File: src/rtl/mini_src_pkg.sv
// mini_src_pkg: shared widths, FIFO depth and read-FSM encoding for the input port
package mini_src_pkg;
    localparam int WORD_W       = 32;
    localparam int INPORT_DEPTH = 4;
    localparam int PTR_W        = 2;
    localparam int CNT_W        = 3;
    typedef enum logic [1:0] {IDLE, HOLD, POP} rd_state_t;
endpackage

File: src/rtl/inport_fifo.sv
// inport_fifo: 4-deep word FIFO with wrap-around pointers
// ports: clk, clr (async), push/pop strobes, wdata in; head, head_next (word behind head), count out
module inport_fifo
    import mini_src_pkg::*;
(
    input  logic              clk,
    input  logic              clr,
    input  logic              push,
    input  logic              pop,
    input  logic [WORD_W-1:0] wdata,
    output logic [WORD_W-1:0] head,
    output logic [WORD_W-1:0] head_next,
    output logic [CNT_W-1:0]  count
);
    logic [WORD_W-1:0] mem [INPORT_DEPTH];
    logic [PTR_W-1:0]  wr_ptr, rd_ptr;
    always_ff @(posedge clk)
        if (push) mem[wr_ptr] <= wdata;
    always_ff @(posedge clk or posedge clr)
        if (clr) begin
            wr_ptr <= '0;
            rd_ptr <= '0;
            count  <= '0;
        end else begin
            if (push) wr_ptr <= wr_ptr + PTR_W'(1);
            if (pop)  rd_ptr <= rd_ptr + PTR_W'(1);
            count <= count + CNT_W'(push) - CNT_W'(pop);
        end
    assign head      = mem[rd_ptr];
    assign head_next = mem[rd_ptr + PTR_W'(1)];
endmodule

File: src/rtl/in_port_unit.sv
// in_port_unit: buffered input port between an external device and the bus multiplexer
// ports: clk, clr (async); dev_data/dev_valid/dev_ready device handshake; In_Portout read strobe;
//        BusMuxIn_InPort bus word; inport_empty/full/count status; status_clr, inport_ovf/udf sticky flags
// macro INPORT_STATUS_EN enables the sticky overflow/underflow flags
module in_port_unit
    import mini_src_pkg::*;
(
    input  logic              clk,
    input  logic              clr,
    input  logic [WORD_W-1:0] dev_data,
    input  logic              dev_valid,
    output logic              dev_ready,
    input  logic              In_Portout,
    output logic [WORD_W-1:0] BusMuxIn_InPort,
    output logic              inport_empty,
    output logic              inport_full,
    output logic [CNT_W-1:0]  inport_count,
    input  logic              status_clr,
    output logic              inport_ovf,
    output logic              inport_udf
);
    rd_state_t         state, state_nx;
    logic [WORD_W-1:0] out_reg, out_nx, head, head_next;
    logic              pend, pend_nx, fifo_push, fifo_pop, enter, head_ok;
    assign inport_empty = inport_count == '0;
    assign inport_full  = inport_count == CNT_W'(INPORT_DEPTH);
    assign dev_ready    = !inport_full;
    assign fifo_push    = dev_valid && dev_ready;
    // pend remembers whether the read that entered HOLD found a word to remove
    assign fifo_pop     = state == POP && pend;
    assign enter        = In_Portout && state != HOLD;
    // on POP->HOLD the head being removed this edge is skipped
    assign head_ok      = fifo_pop ? inport_count > CNT_W'(1) : !inport_empty;
    inport_fifo u_fifo (
        .clk       (clk),
        .clr       (clr),
        .push      (fifo_push),
        .pop       (fifo_pop),
        .wdata     (dev_data),
        .head      (head),
        .head_next (head_next),
        .count     (inport_count)
    );
    always_ff @(posedge clk or posedge clr)
        if (clr) state <= IDLE;
        else     state <= state_nx;
    always_comb begin
        state_nx = In_Portout ? HOLD : (state == HOLD ? POP : IDLE);
        out_nx   = enter ? (head_ok ? (fifo_pop ? head_next : head) : '0) : (In_Portout ? out_reg : '0);
        pend_nx  = enter ? head_ok : (state == HOLD && pend);
    end
    always_ff @(posedge clk or posedge clr)
        if (clr) begin
            out_reg <= '0;
            pend    <= 1'b0;
        end else begin
            out_reg <= out_nx;
            pend    <= pend_nx;
        end
    assign BusMuxIn_InPort = out_reg;
`ifdef INPORT_STATUS_EN
    always_ff @(posedge clk or posedge clr)
        if (clr) begin
            inport_ovf <= 1'b0;
            inport_udf <= 1'b0;
        end else if (status_clr) begin
            inport_ovf <= 1'b0;
            inport_udf <= 1'b0;
        end else begin
            if (dev_valid && inport_full) inport_ovf <= 1'b1;
            if (state == IDLE && In_Portout && inport_empty) inport_udf <= 1'b1;
        end
`else
    logic unused_status_clr;
    assign unused_status_clr = status_clr;
    assign inport_ovf = 1'b0;
    assign inport_udf = 1'b0;
`endif
endmodule
File: config.mk
export PLATFORM = ihp-sg13g2
export DESIGN_NAME = in_port_unit
export DESIGN_NICKNAME = d
export VERILOG_FILES = /design/src/rtl/mini_src_pkg.sv /design/src/rtl/inport_fifo.sv /design/src/rtl/in_port_unit.sv
export SDC_FILE = /design/constraint.sdc
export NUM_CORES = 1
export LEC_CHECK = 0
export ABC_AREA = 1
export BUFFER_PORTS_ARGS = -buffer_cell sg13g2_buf_2
export CAP_MARGIN = 20
export CORE_ASPECT_RATIO = 0.6
export CORE_MARGIN = 20
export CORE_UTILIZATION = 42
export CTS_BUF_LIST = sg13g2_buf_16
export DETAILED_ROUTE_END_ITERATION = 12
export PLACE_DENSITY = 0.6
export SETUP_SLACK_MARGIN = 0.02
export SYNTH_ARGS = -nofsm -noshare
export SYNTH_HDL_FRONTEND = slang
export SYNTH_SLANG_ARGS = --single-unit
export TNS_END_PERCENT = 10
File: constraint.sdc
create_clock -name clk -period 2.8 [get_ports clk]
set_input_delay 0.28 -clock clk [delete_from_list [all_inputs] [get_ports clk]]
set_output_delay 0.28 -clock clk [all_outputs]
set_load 0.03 [all_outputs]
---- Yosys cells after proc, flatten, opt, wreduce, memory -nomap -nowiden ----
Memories as Yosys holds them, arrays and structs flattened.
Index checks and enable logic that the tools add are counted.
Widths: inputs -> output; s select.
operators by class
  add/subtract/negate cells ............... 4
  multiply operators ...................... 0
  divide/modulo/power cells ............... 0
  order comparisons ....................... 1
  eq/ne operators ......................... 5
  shifts and indexed selects .............. 0
  multiplexer cells ....................... 10
  bitwise logic cells ..................... 0
  reductions and logical operators ........ 7
operators with widths
  kind                 count
  $mux 32              4
  $add 2x1->2 const B  2
  $logic_and 1x1->1    4
  $mux 1               4
  $mux 2               2
  $ne 2x1->1 const B   2
  $add 3x1->3          1
  $eq 3x3->1 const B   1
  $gt 3x1->1 const B   1
  $logic_not 3->1      1
  $sub 3x1->3          1
  $eq 2x1->1 const B   1
  $eq 2x2->1 const B   1
  $logic_not 1->1      2
storage, ports and cells
  flip-flop bits (word level) ............. 42
  latch bits .............................. 0
  bits in writable memories ............... 128
  bits in read-only memories .............. 0
  output and inout bits ................... 40
  word-level logic and storage cells ...... 34
  memories ................................ 1
memory list
  name        words  width  read ports  clocked after memory_dff  write ports  line               RTL
  u_fifo.mem  4      32     2           0                         1            inport_fifo.sv:15  logic [WORD_W-1:0] mem [INPORT_DEPTH];

---- Longest topological paths before layout ----
Gate-level depths: netlist (run 1).
  depth in word-level cells ............... 5
  depth in mapped cells ................... 11
  depth with buffers taken out ............ 9

---- Hierarchy ----
From an unflattened synthesis (run 1), not the netlist that was laid out.
unflattened totals
  cell total of the unflattened synthesis .. 1114
  area, all modules ....................... 16809.8 µm²
by module, submodules not included
  module        instances  cells each  area each (µm²)  seq. area each (µm²)
  inport_fifo   1          849         13306.2          6613.5
  in_port_unit  1          265         3503.6           1714.6

---- Worst setup path before layout (run 1) ----
Ideal clock, no wire load.
  path kind ............................... reg2reg
  start point ............................. reg u_fifo.count[0]
  end point ............................... mem u_fifo.mem[1][12]
  data arrival time ....................... 1.021 ns
  setup slack ............................. 1.652 ns
  cell stages (with the launch flop) ...... 10
  period minus slack after synthesis ...... 1.148 ns
  cells stage by stage .................... dfrbpq_1 inv_1 nand2_2 nand2_2 inv_4 nand3_1 buf_2 buf_8 buf_4 o21ai_1
between the ends
  longest elaborated chain between the ends .. 5
RTL lines
  item                          line                RTL
  start, declared               inport_fifo.sv:13   output logic [CNT_W-1:0] count
  start signal, assigned        inport_fifo.sv:27   count <= count + CNT_W'(push) - CNT_W'(pop);
  $eq 3x3->1                    in_port_unit.sv:26  assign inport_full = inport_count == CNT_W'(INPORT_DEPTH);
  $logic_not 1->1               in_port_unit.sv:27  assign dev_ready = !inport_full;
  net dev_ready                 in_port_unit.sv:12  output logic dev_ready,
  $logic_and 1x1->1             in_port_unit.sv:28  assign fifo_push = dev_valid && dev_ready;
  $mux 1                        inport_fifo.sv:18   if (push) mem[wr_ptr] <= wdata;
  $mux 1 (not written as such)  inport_fifo.sv:18
  end, declared                 inport_fifo.sv:15
The timed path passes the listed nets, and every way through them passes these cells.

---- Final worst setup path (run 1) ----
  start point ............................. reg state[0]
  end point ............................... reg out_reg[7] (netlist: BusMuxIn_InPort[7])
between the ends
  longest elaborated chain between the ends .. 5
RTL lines
  item                                      line                                    RTL
  start, declared                           in_port_unit.sv:22                      rd_state_t state, state_nx;
  start signal, assigned                    in_port_unit.sv:46                      else state <= state_nx;
  $eq 2x2->1                                in_port_unit.sv:30                      assign fifo_pop = state == POP && pend;
  $logic_and 1x1->1                         in_port_unit.sv:30
  $mux 32 / $mux 1 (equally long branches)  in_port_unit.sv:49, in_port_unit.sv:33
  $mux 32 (2 in series)                     in_port_unit.sv:49                      out_nx = enter ? (head_ok ? (fifo_pop ? head_next : head) : '0) : (In_Portout ? out_reg : '0);
  end signal, assigned                      in_port_unit.sv:57                      out_reg <= out_nx;
  end, declared                             in_port_unit.sv:23                      logic [WORD_W-1:0] out_reg, out_nx, head, head_next;
Several ways; a longest one is shown, not always the timed one.
A chain may end at the register's enable or synchronous reset.

==> flow_summary.ini, run 1 <==
[setup_path]
critPathSlowestCell = nor3_2
r2r_end = BusMuxIn_InPort[7]
regToRegStartpoint = state[0]
r2r_slack_ns = 1.06
worstSetupStartpointType = flop
worstSetupPathType = flop to flop
worstRegToRegCells = 8
cp_data_arrival_time_ns = 1.91
critical-path-max-stage-delay_ns = 0.32
crit_path_max_fanout = 8
cp_cell_sequence = inv_2, nand3_1, a21oi_2, nor3_2, buf_1, buf_1, nand3_1, nand2_1
worstPathRequired_ns = 2.97
end_kind = flop
cp-startpoint = state[0]
cp-endpoint = BusMuxIn_InPort[7]

[yosys]
synth_compound_area_share_pct = 16.3
synthSimpleGateAreaFrac_pct = 22.6
synth_area_sq_um = 16300
synth_top_area_share_pct = 51.1
syn_inst = 1104
ys.warnings.count = 1
yosys.area_share.xor_xnor_pct = 0.534
yosys.area.top_type = dfrbpq_1
synth_cell_types = 27
synthTopCellsByArea = dfrbpq_1, nand2_1, o21ai_1, nand3_1, inv_1
yosys-mux-area-fraction_pct = 0
synth_seq_area_share_pct = 51.1
avgSynthCellArea_sq_um = 14.8
synth_comb_area_leader = simple AND/OR/NAND/NOR gates
ys_ff_latch = 170

[floorplanning]
fp.coreArea_sq_um = 37400
num_io_pins = 77
die_w_microns = 294
dieArea_sq_um = 56700
num_rows = 39
die_h_microns = 193
initial_utilization_pct = 43.6
tap_cells = 0

[placed_design]
placement.io_buffers = 73
dp_slack_ns = 1.06
dpl_cell_area_sq_um = 17700
place.gp.congestion = 0.475
dpl.hpwl_mm = 26.5

[cells_and_area]
syn_to_final_growth_pct = 22.6
mostFrequentLayoutCell = nand2_1
final_cell_mix = nand2_1, o21ai_1, dfrbpq_1, tiehi, buf_1
drive_above_1_share_pct = 10.1
antenna_cells = 0
fillCellCount = 2150
fin_nets = 1426
design_area_sq_um = 20000

[routing]
vias_per_cell = 5.61
wl_metal3_mm = 18.7
vias = 7838
dr.pass1.iters = 4
drtIter0Drc = 341
drc = 0
wl_metal4_microns = 629
wl_metal2_mm = 15.6
drt-total-wl_mm = 34.9
wl_per_cell_microns = 25.0
drtAntennaViolNets = 0

[pwr]
peakVddDrop_uv = 13300
powerDensity_nw_per_um2 = 583
leakage_nw = 1210

[clock_network]
cts-root-buf = buf_16
hold_buffers = 0
cts_buffer_depth = 3
cts_max_level = 5
cts_resized = 0
cts_made_buffers = 49
clock_sinks = 170
post-cts-setup-buffer-count = 0
clk_latency_ns = 0.29
cts_tree = done
clk_pin_slew_ns = 0.02

[timing]
drv_fanout = 1
tightestPinTransition_ns = 0.494
maxSlewHeadroom_pct = 80.3
hold_violations = 0
finalWorstSetupSlack_ns = 1.06
setup_viol = 0
rsz0062_at_grt = no
fin_setup_tns_ns = 0
fin_worst_skew_ns = 0.00505
final.period_utilization_pct = 62.2
final.min_clock_period_ns = 1.74
fmax_ghz = 0.574
drv_slew = 0

[status]
status = finished, violations left
violations = max-fanout violations

[global_routing]
grt_start_max_net_pins = 17
grt_overflow = 0
grt_pass1_wl_mm = 54.6
antenna_found_initial = 0
grt_pass1_vias = 8267
track_usage_pct = 8.26

[worst_hold_path]
holdCritPathClass = input port to flop
min_from = In_Portout

[run]
drv_cap = 0
-- synthesized netlist by cell type, drive strengths merged --
cell type,instances
a22oi,17
nand2b,5
inv,90
tiehi,1
nor2,25
nor2b,13
buf,83
xor2,1
o21ai,190
tielo,1
nand3,95
nand3b,1
a21o,22
a21oi,51
nor3,10
xnor2,5
nand2,324
dfrbpq,170
-- power breakdown --
part / total (mW) / internal [mW] / switching, mW
combinational: 2.92 / 1.03 / 1.89
sequential: 5.24 / 4.74 / 0.491
clock: 3.51 / 2.54 / 0.961
-- area by class of cell --
class | instances | area (sq um) | area share (%)
multi-input combinational | 759 | 6430 | 32.1
tie | 130 | 943 | 4.72
sequential | 170 | 8330 | 41.6
clock buffer | 49 | 2220 | 11.1
inverter | 90 | 508 | 2.54
clock inverter | 10 | 54.4 | 0.272
timing repair buffer | 189 | 1520 | 7.57
-- worst max-delay path: cells and delay by family, from the launching register on --
kind | cells | cell delay, ns
buffers and inverters | 3 | 0.55
AND/OR/NAND/NOR | 4 | 0.76
flip-flops | 1 | 0.20
AO/OA/AOI/OAI | 1 | 0.10
-- stage by stage --
stage               power [mW]  cells  utilization [%]  hold slack [ns]
finish                    11.7   1397             53.4           0.0944
detailed placement        8.14   1338             47.4            0.281
global route              12.3   1397             53.4           0.0601
global placement          8.06   1338             47.4            0.277
floorplan                 7.33   1232                -            0.265
CTS                       11.7   1397             53.4           0.0612
-- how the worst min path moves through the flow --
stage,end,slack [ns],cells after the start
2_1_floorplan,u_fifo.mem[1][6],0.26,2
3_3_place_gp,u_fifo.mem[1][6],0.28,2
3_5_place_dp,u_fifo.mem[1][6],0.28,2
4_1_cts,state[0],0.06,1
5_1_grt,state[0],0.06,1
6_report,state[0],0.09,1
-- state kept, by name (all words and copies together) (netlist names) --
signal,cells
pend,1
state,2
BusMuxIn_InPort,32
u_fifo.mem,128
u_fifo.wr_ptr,2
u_fifo.count,3
u_fifo.rd_ptr,2
-- per-layer routing --
layer | track usage (%) | part of all wire, %
Metal2 | 17.2 | 45
Metal3 | 15.9 | 54
Metal4 | 0 | 1.8
Metal5 | 0 | 0
-- logic make-up after synthesis --
| group | after synthesis |
|---|---|
| DFF | 170 |
| buffers and inverters | 173 |
| other | 2 |
| xor gates and xnor gates | 6 |
| and+or+nand+nor | 473 |
| AOI/OAI and AO/OA | 280 |
Note: power is estimated with default switching activity, not from simulation.
==> run 2, diff against run 1 <==
--- a/config.mk
+++ b/config.mk
@@ -13,7 +13,7 @@
 export CORE_UTILIZATION = 42
 export CTS_BUF_LIST = sg13g2_buf_16
 export DETAILED_ROUTE_END_ITERATION = 12
-export PLACE_DENSITY = 0.6
+export PLACE_DENSITY = 0.62
 export SETUP_SLACK_MARGIN = 0.02
 export SYNTH_ARGS = -nofsm -noshare
 export SYNTH_HDL_FRONTEND = slang
==> constraint.sdc (replaced) <==
create_clock -name clk -period 1.5 [get_ports clk]
set_input_delay 0.15 -clock clk [delete_from_list [all_inputs] [get_ports clk]]
set_output_delay 0.15 -clock clk [all_outputs]
set_load 0.03 [all_outputs]
==> flow_summary.ini, run 2 (synthesis results as in run 1) <==
[cells_and_area]
largest_reg_flops = 128
largest-register = u_fifo.mem
final_util_pct = 54.4
drive_above_1_share_pct = 12.2
final_cell_mix = nand2_1, o21ai_1, dfrbpq_1, tiehi, buf_1
mostFrequentLayoutCell = nand2_1
fin_nets = 1451
syn_to_final_growth_pct = 24.9
fillCellCount = 2129
antenna_cells = 0

[setup_path]
regToRegStartpoint = u_fifo.count[0]
cp_data_arrival_time_ns = 1.49
crit_path_max_fanout = 8
worstPathRequired_ns = 1.65
cp-startpoint = u_fifo.count[0]
cp-endpoint = u_fifo.mem[3][2]
r2r_end = u_fifo.mem[3][2]
worstRegToRegCells = 9
end_kind = flop
r2r_slack_ns = 0.16
worstSetupPathType = flop to flop
worstSetupStartpointType = flop

[floorplanning]
die_w_microns = 294
tap_cells = 0
die_h_microns = 193
num_io_pins = 77
initial_utilization_pct = 43.6
fp.coreArea_sq_um = 37400
num_rows = 39
dieArea_sq_um = 56700

[timing]
maxSlewHeadroom_pct = 89.4
drv_slew = 0
drv_fanout = 1
rsz0062_at_grt = no
fin_setup_tns_ns = 0
final.period_utilization_pct = 89.4
finalWorstSetupSlack_ns = 0.159
fmax_ghz = 0.746
tightestPinTransition_ns = 0.265
fin_worst_skew_ns = 0.00887
hold_violations = 0
final.min_clock_period_ns = 1.34
setup_viol = 0

[clock_network]
clk_latency_ns = 0.29
cts_tree = done
clock_sinks = 170
clk_pin_slew_ns = 0.02
cts_max_level = 5
cts-root-buf = buf_16
cts_buffer_depth = 3
cts_made_buffers = 49

[global_routing]
grt_pass1_vias = 8360
grt_pass1_wl_mm = 54.5
track_usage_pct = 8.21
grt_start_max_net_pins = 17
grt_overflow = 0
antenna_found_initial = 0

[pwr]
peakVddDrop_uv = 26100
finalPower_mw = 22.0
leakage_nw = 1190
powerDensity_nw_per_um2 = 1080

[placed_design]
place.gp.congestion = 0.477
dpl.hpwl_mm = 26.9
dp_slack_ns = 0.0736
placement.io_buffers = 73

[status]
violations = max-fanout violations
status = finished, violations left

[routing]
drtAntennaViolNets = 0
vias = 7904
vias_per_cell = 5.56
wl_per_cell_microns = 24.5
drc = 0
dr.pass1.iters = 4
drt-total-wl_mm = 34.9
drtIter0Drc = 336

[worst_hold_path]
holdCritPathClass = input port to flop
min_from = dev_data[25]

[run]
drv_cap = 0
==> run 2: layout make-up <==
cell class,instances,area [sq um],area share [%]
multi-input cells,759,6430,31.6
inverters,90,508,2.49
clock buffers,49,2220,10.9
clock inverters,10,54.4,0.267
flip-flops and latches,170,8330,40.9
repair buffers,214,1890,9.28
tie cells,130,943,4.63
==> run 2: what timing repair did <==
action                                 CTS  global route
hold buffers                             1             0
endpoints found under the hold margin    2             0
setup buffers                            0             0
setup endpoints to repair                0            13
gates resized for setup                  0             4
==> run 2: power breakdown <==
part	switching (mW)	total, mW	internal [mW]
clock	1.79	6.54	4.75
combinational	3.58	5.73	2.15
sequential	0.888	9.74	8.86
==> run 2: how the worst min path moves through the flow <==
stage	to	slack (ns)	cells after the start
6_report	u_fifo.mem[0][25]	0.1	3
5_1_grt	u_fifo.mem[0][5]	0.08	3
4_1_cts	u_fifo.mem[0][17]	0.07	3
3_5_place_dp	state[0]	0.26	1
3_3_place_gp	state[0]	0.26	1
2_1_floorplan	state[0]	0.18	0
==> run 2: metrics by stage <==
stage / area, sq um / hold WS [ns] / cells
2_1_floorplan: 17200 / 0.182 / 1232
3_3_place_gp: 18100 / 0.258 / 1360
3_5_place_dp: 18100 / 0.258 / 1362
4_1_cts: 20400 / 0.0686 / 1422
5_1_grt: 20400 / 0.0822 / 1422
6_report: 20400 / 0.0994 / 1422
==> run 2: critical path, stage by stage (launching register included) <==
cell      delay [ns]
dfrbpq_1        0.24
inv_1           0.08
nand2_2         0.06
nand2_2         0.11
inv_4           0.06
nand3_1         0.15
buf_4           0.15
buf_2           0.09
buf_1           0.14
o21ai_1         0.12
==> run 2: routing by layer <==
layer | wire [microns] | GRT usage (%) | part of all wire (%)
Metal4 | 530 | 0 | 1.5
Metal2 | 16300 | 17.3 | 47
Metal3 | 18000 | 15.6 | 52
Metal5 | 0 | 0 | 0
==> run 3, diff against run 2 <==
--- a/config.mk
+++ b/config.mk
@@ -13,7 +13,7 @@
 export CORE_UTILIZATION = 42
 export CTS_BUF_LIST = sg13g2_buf_16
 export DETAILED_ROUTE_END_ITERATION = 12
-export PLACE_DENSITY = 0.62
+export PLACE_DENSITY = 0.6
 export SETUP_SLACK_MARGIN = 0.02
 export SYNTH_ARGS = -nofsm -noshare
 export SYNTH_HDL_FRONTEND = slang
==> constraint.sdc (replaced) <==
create_clock -name clk -period 1.35 [get_ports clk]
set_input_delay 0.135 -clock clk [delete_from_list [all_inputs] [get_ports clk]]
set_output_delay 0.135 -clock clk [all_outputs]
set_load 0.03 [all_outputs]
==> flow_summary.ini, run 3 (synthesis results as in run 1) <==
[timing]
timing.hold.ws_ns = 0.0802
drv_slew = 0
maxSlewHeadroom_pct = 90.3
drv_fanout = 1
fin_worst_skew_ns = 0.00488
rsz0062_at_grt = yes
tightestPinTransition_ns = 0.244
finalWorstSetupSlack_ns = 0.0950
setup_viol = 0
hold_violations = 0
fin_setup_tns_ns = 0
final.min_clock_period_ns = 1.26
final.period_utilization_pct = 93.0
fmax_ghz = 0.797

[placed_design]
dpl.hpwl_mm = 27.6
dp_slack_ns = -0.0109
placement.io_buffers = 73
place.gp.congestion = 0.473

[floorplanning]
initial_utilization_pct = 43.6
num_rows = 39
fp.coreArea_sq_um = 37400
die_w_microns = 294
num_io_pins = 77
dieArea_sq_um = 56700
die_h_microns = 193
tap_cells = 0

[global_routing]
grt_overflow = 0
grt_start_max_net_pins = 17
grt_pass1_vias = 8354
track_usage_pct = 8.31
antenna_found_initial = 0
grt_pass1_wl_mm = 54.7

[routing]
drt-total-wl_mm = 35.5
vias = 7988
drtIter0Drc = 344
wl_per_cell_microns = 24.4
drc = 0
drtAntennaViolNets = 0
vias_per_cell = 5.50
dr.pass1.iters = 5

[clock_network]
clock_sinks = 170
cts_made_buffers = 49
cts_tree = done
clk_pin_slew_ns = 0.02
cts_buffer_depth = 3
cts-root-buf = buf_16
clk_latency_ns = 0.29
cts_max_level = 5

[cells_and_area]
mostFrequentLayoutCell = nand2_1
multi_input_area_sq_um = 6430
fillCellCount = 2115
syn_to_final_growth_pct = 27.3
largest-register = u_fifo.mem
antenna_cells = 0
ff_latch_area_sq_um = 8330
final_cell_mix = nand2_1, o21ai_1, dfrbpq_1, tiehi, buf_2
largest_reg_flops = 128
final_util_pct = 55.5
fin_nets = 1481
drive_above_1_share_pct = 13.6

[setup_path]
worstPathRequired_ns = 1.52
critPathSlowestCell = dfrbpq_1
critical-path-max-stage-delay_ns = 0.23
worstSetupPathType = flop to flop
end_kind = flop
cp_data_arrival_time_ns = 1.42
crit_path_max_fanout = 8
worstSetupStartpointType = flop
cp_cell_sequence = buf_2, buf_2, buf_1, nand2_1, nand3_1, a21o_1, nand3_1, nand2_1

[run]
drv_cap = 0

[pwr]
p_seq_share_pct = 44.1
power_frac_comb_pct = 26.5
power.clock.fraction_pct = 29.3
power.switching_fraction_pct = 28.5
powerDensity_nw_per_um2 = 1190
switchingPower_mw = 7.03
p_int_mw = 17.7
peakVddDrop_uv = 13300
leakage_nw = 1170

[status]
status = finished, violations left
violations = max-fanout violations

[worst_hold_path]
holdCritPathClass = input port to asynchronous set/reset pin
[run 3: changes by cell type in the layout (fill, tap and decap cells not counted), sizes merged]
cell,change
buf,+30
[run 3: what timing repair did]
item                       4_1_cts  5_1_grt
hold endpoints to repair         2        0
setup endpoints to repair        4       35
resized for setup                1       14
setup buffers                    0        5
hold buffers                     1        0
pin swaps                        0        7
[run 3: worst paths after layout]
| check | startpoint | end | slack (ns) | cells past startpoint |
|---|---|---|---|---|
| worst max-delay path | u_fifo.rd_ptr[0] | BusMuxIn_InPort[4] | 0.09 | 8 |
| worst min-delay path | clr | u_fifo.count[1] | 0.08 | 2 |
| worst max register to register | u_fifo.rd_ptr[0] | BusMuxIn_InPort[4] | 0.09 | 8 |
| worst min register to register | u_fifo.mem[0][25] | u_fifo.mem[0][25] | 0.28 | 2 |
| max in group asynchronous | clr | BusMuxIn_InPort[6] | 0.83 | 4 |
| min in group clk | dev_data[5] | u_fifo.mem[3][5] | 0.08 | 3 |
[run 3: routing by layer]
metal / vias to the layer above / track usage, % / wire length [microns]
Metal1: 4311 / - / -
Metal2: 3558 / 16.8 / 15900
Metal3: 119 / 16.4 / 19000
Metal4: 0 / 0.0231 / 573
Metal5: - / 0 / 0
[run 3: metrics by stage]
stage	instance area (sq um)	std cells	power, mW
after floorplan	17200	1232	15.2
after global placement	18400	1386	17.2
after detailed placement	18400	1387	17.4
after CTS	20700	1447	24.7
after global routing	20800	1452	26.0
final	20800	1452	24.7
[run 3: power by group through the flow]
stage	Combinational (mW)	Clock, mW	Sequential [mW]
4_1_cts	6.48	7.31	10.9
2_1_floorplan	4.35	0	10.9
6_report	6.56	7.25	10.9
3_5_place_dp	6.43	0	10.9
5_1_grt	7.32	7.56	11.1
3_3_place_gp	6.27	0	10.9
[run 3: worst max-delay path: cells and delay by family, from the launching register on]
kind / cells / cell delay [ns]
compound gates: 1 / 0.11
flops: 1 / 0.23
buf+inv: 3 / 0.48
simple gates: 4 / 0.30
[run 3: layout make-up]
class,count,area share [%]
Multi-Input combinational cell,759,31.0
Inverter,90,2.46
Timing Repair Buffer,244,10.9
Sequential cell,170,40.1
Clock inverter,10,0.262
Clock buffer,49,10.7
Tie cell,130,4.55
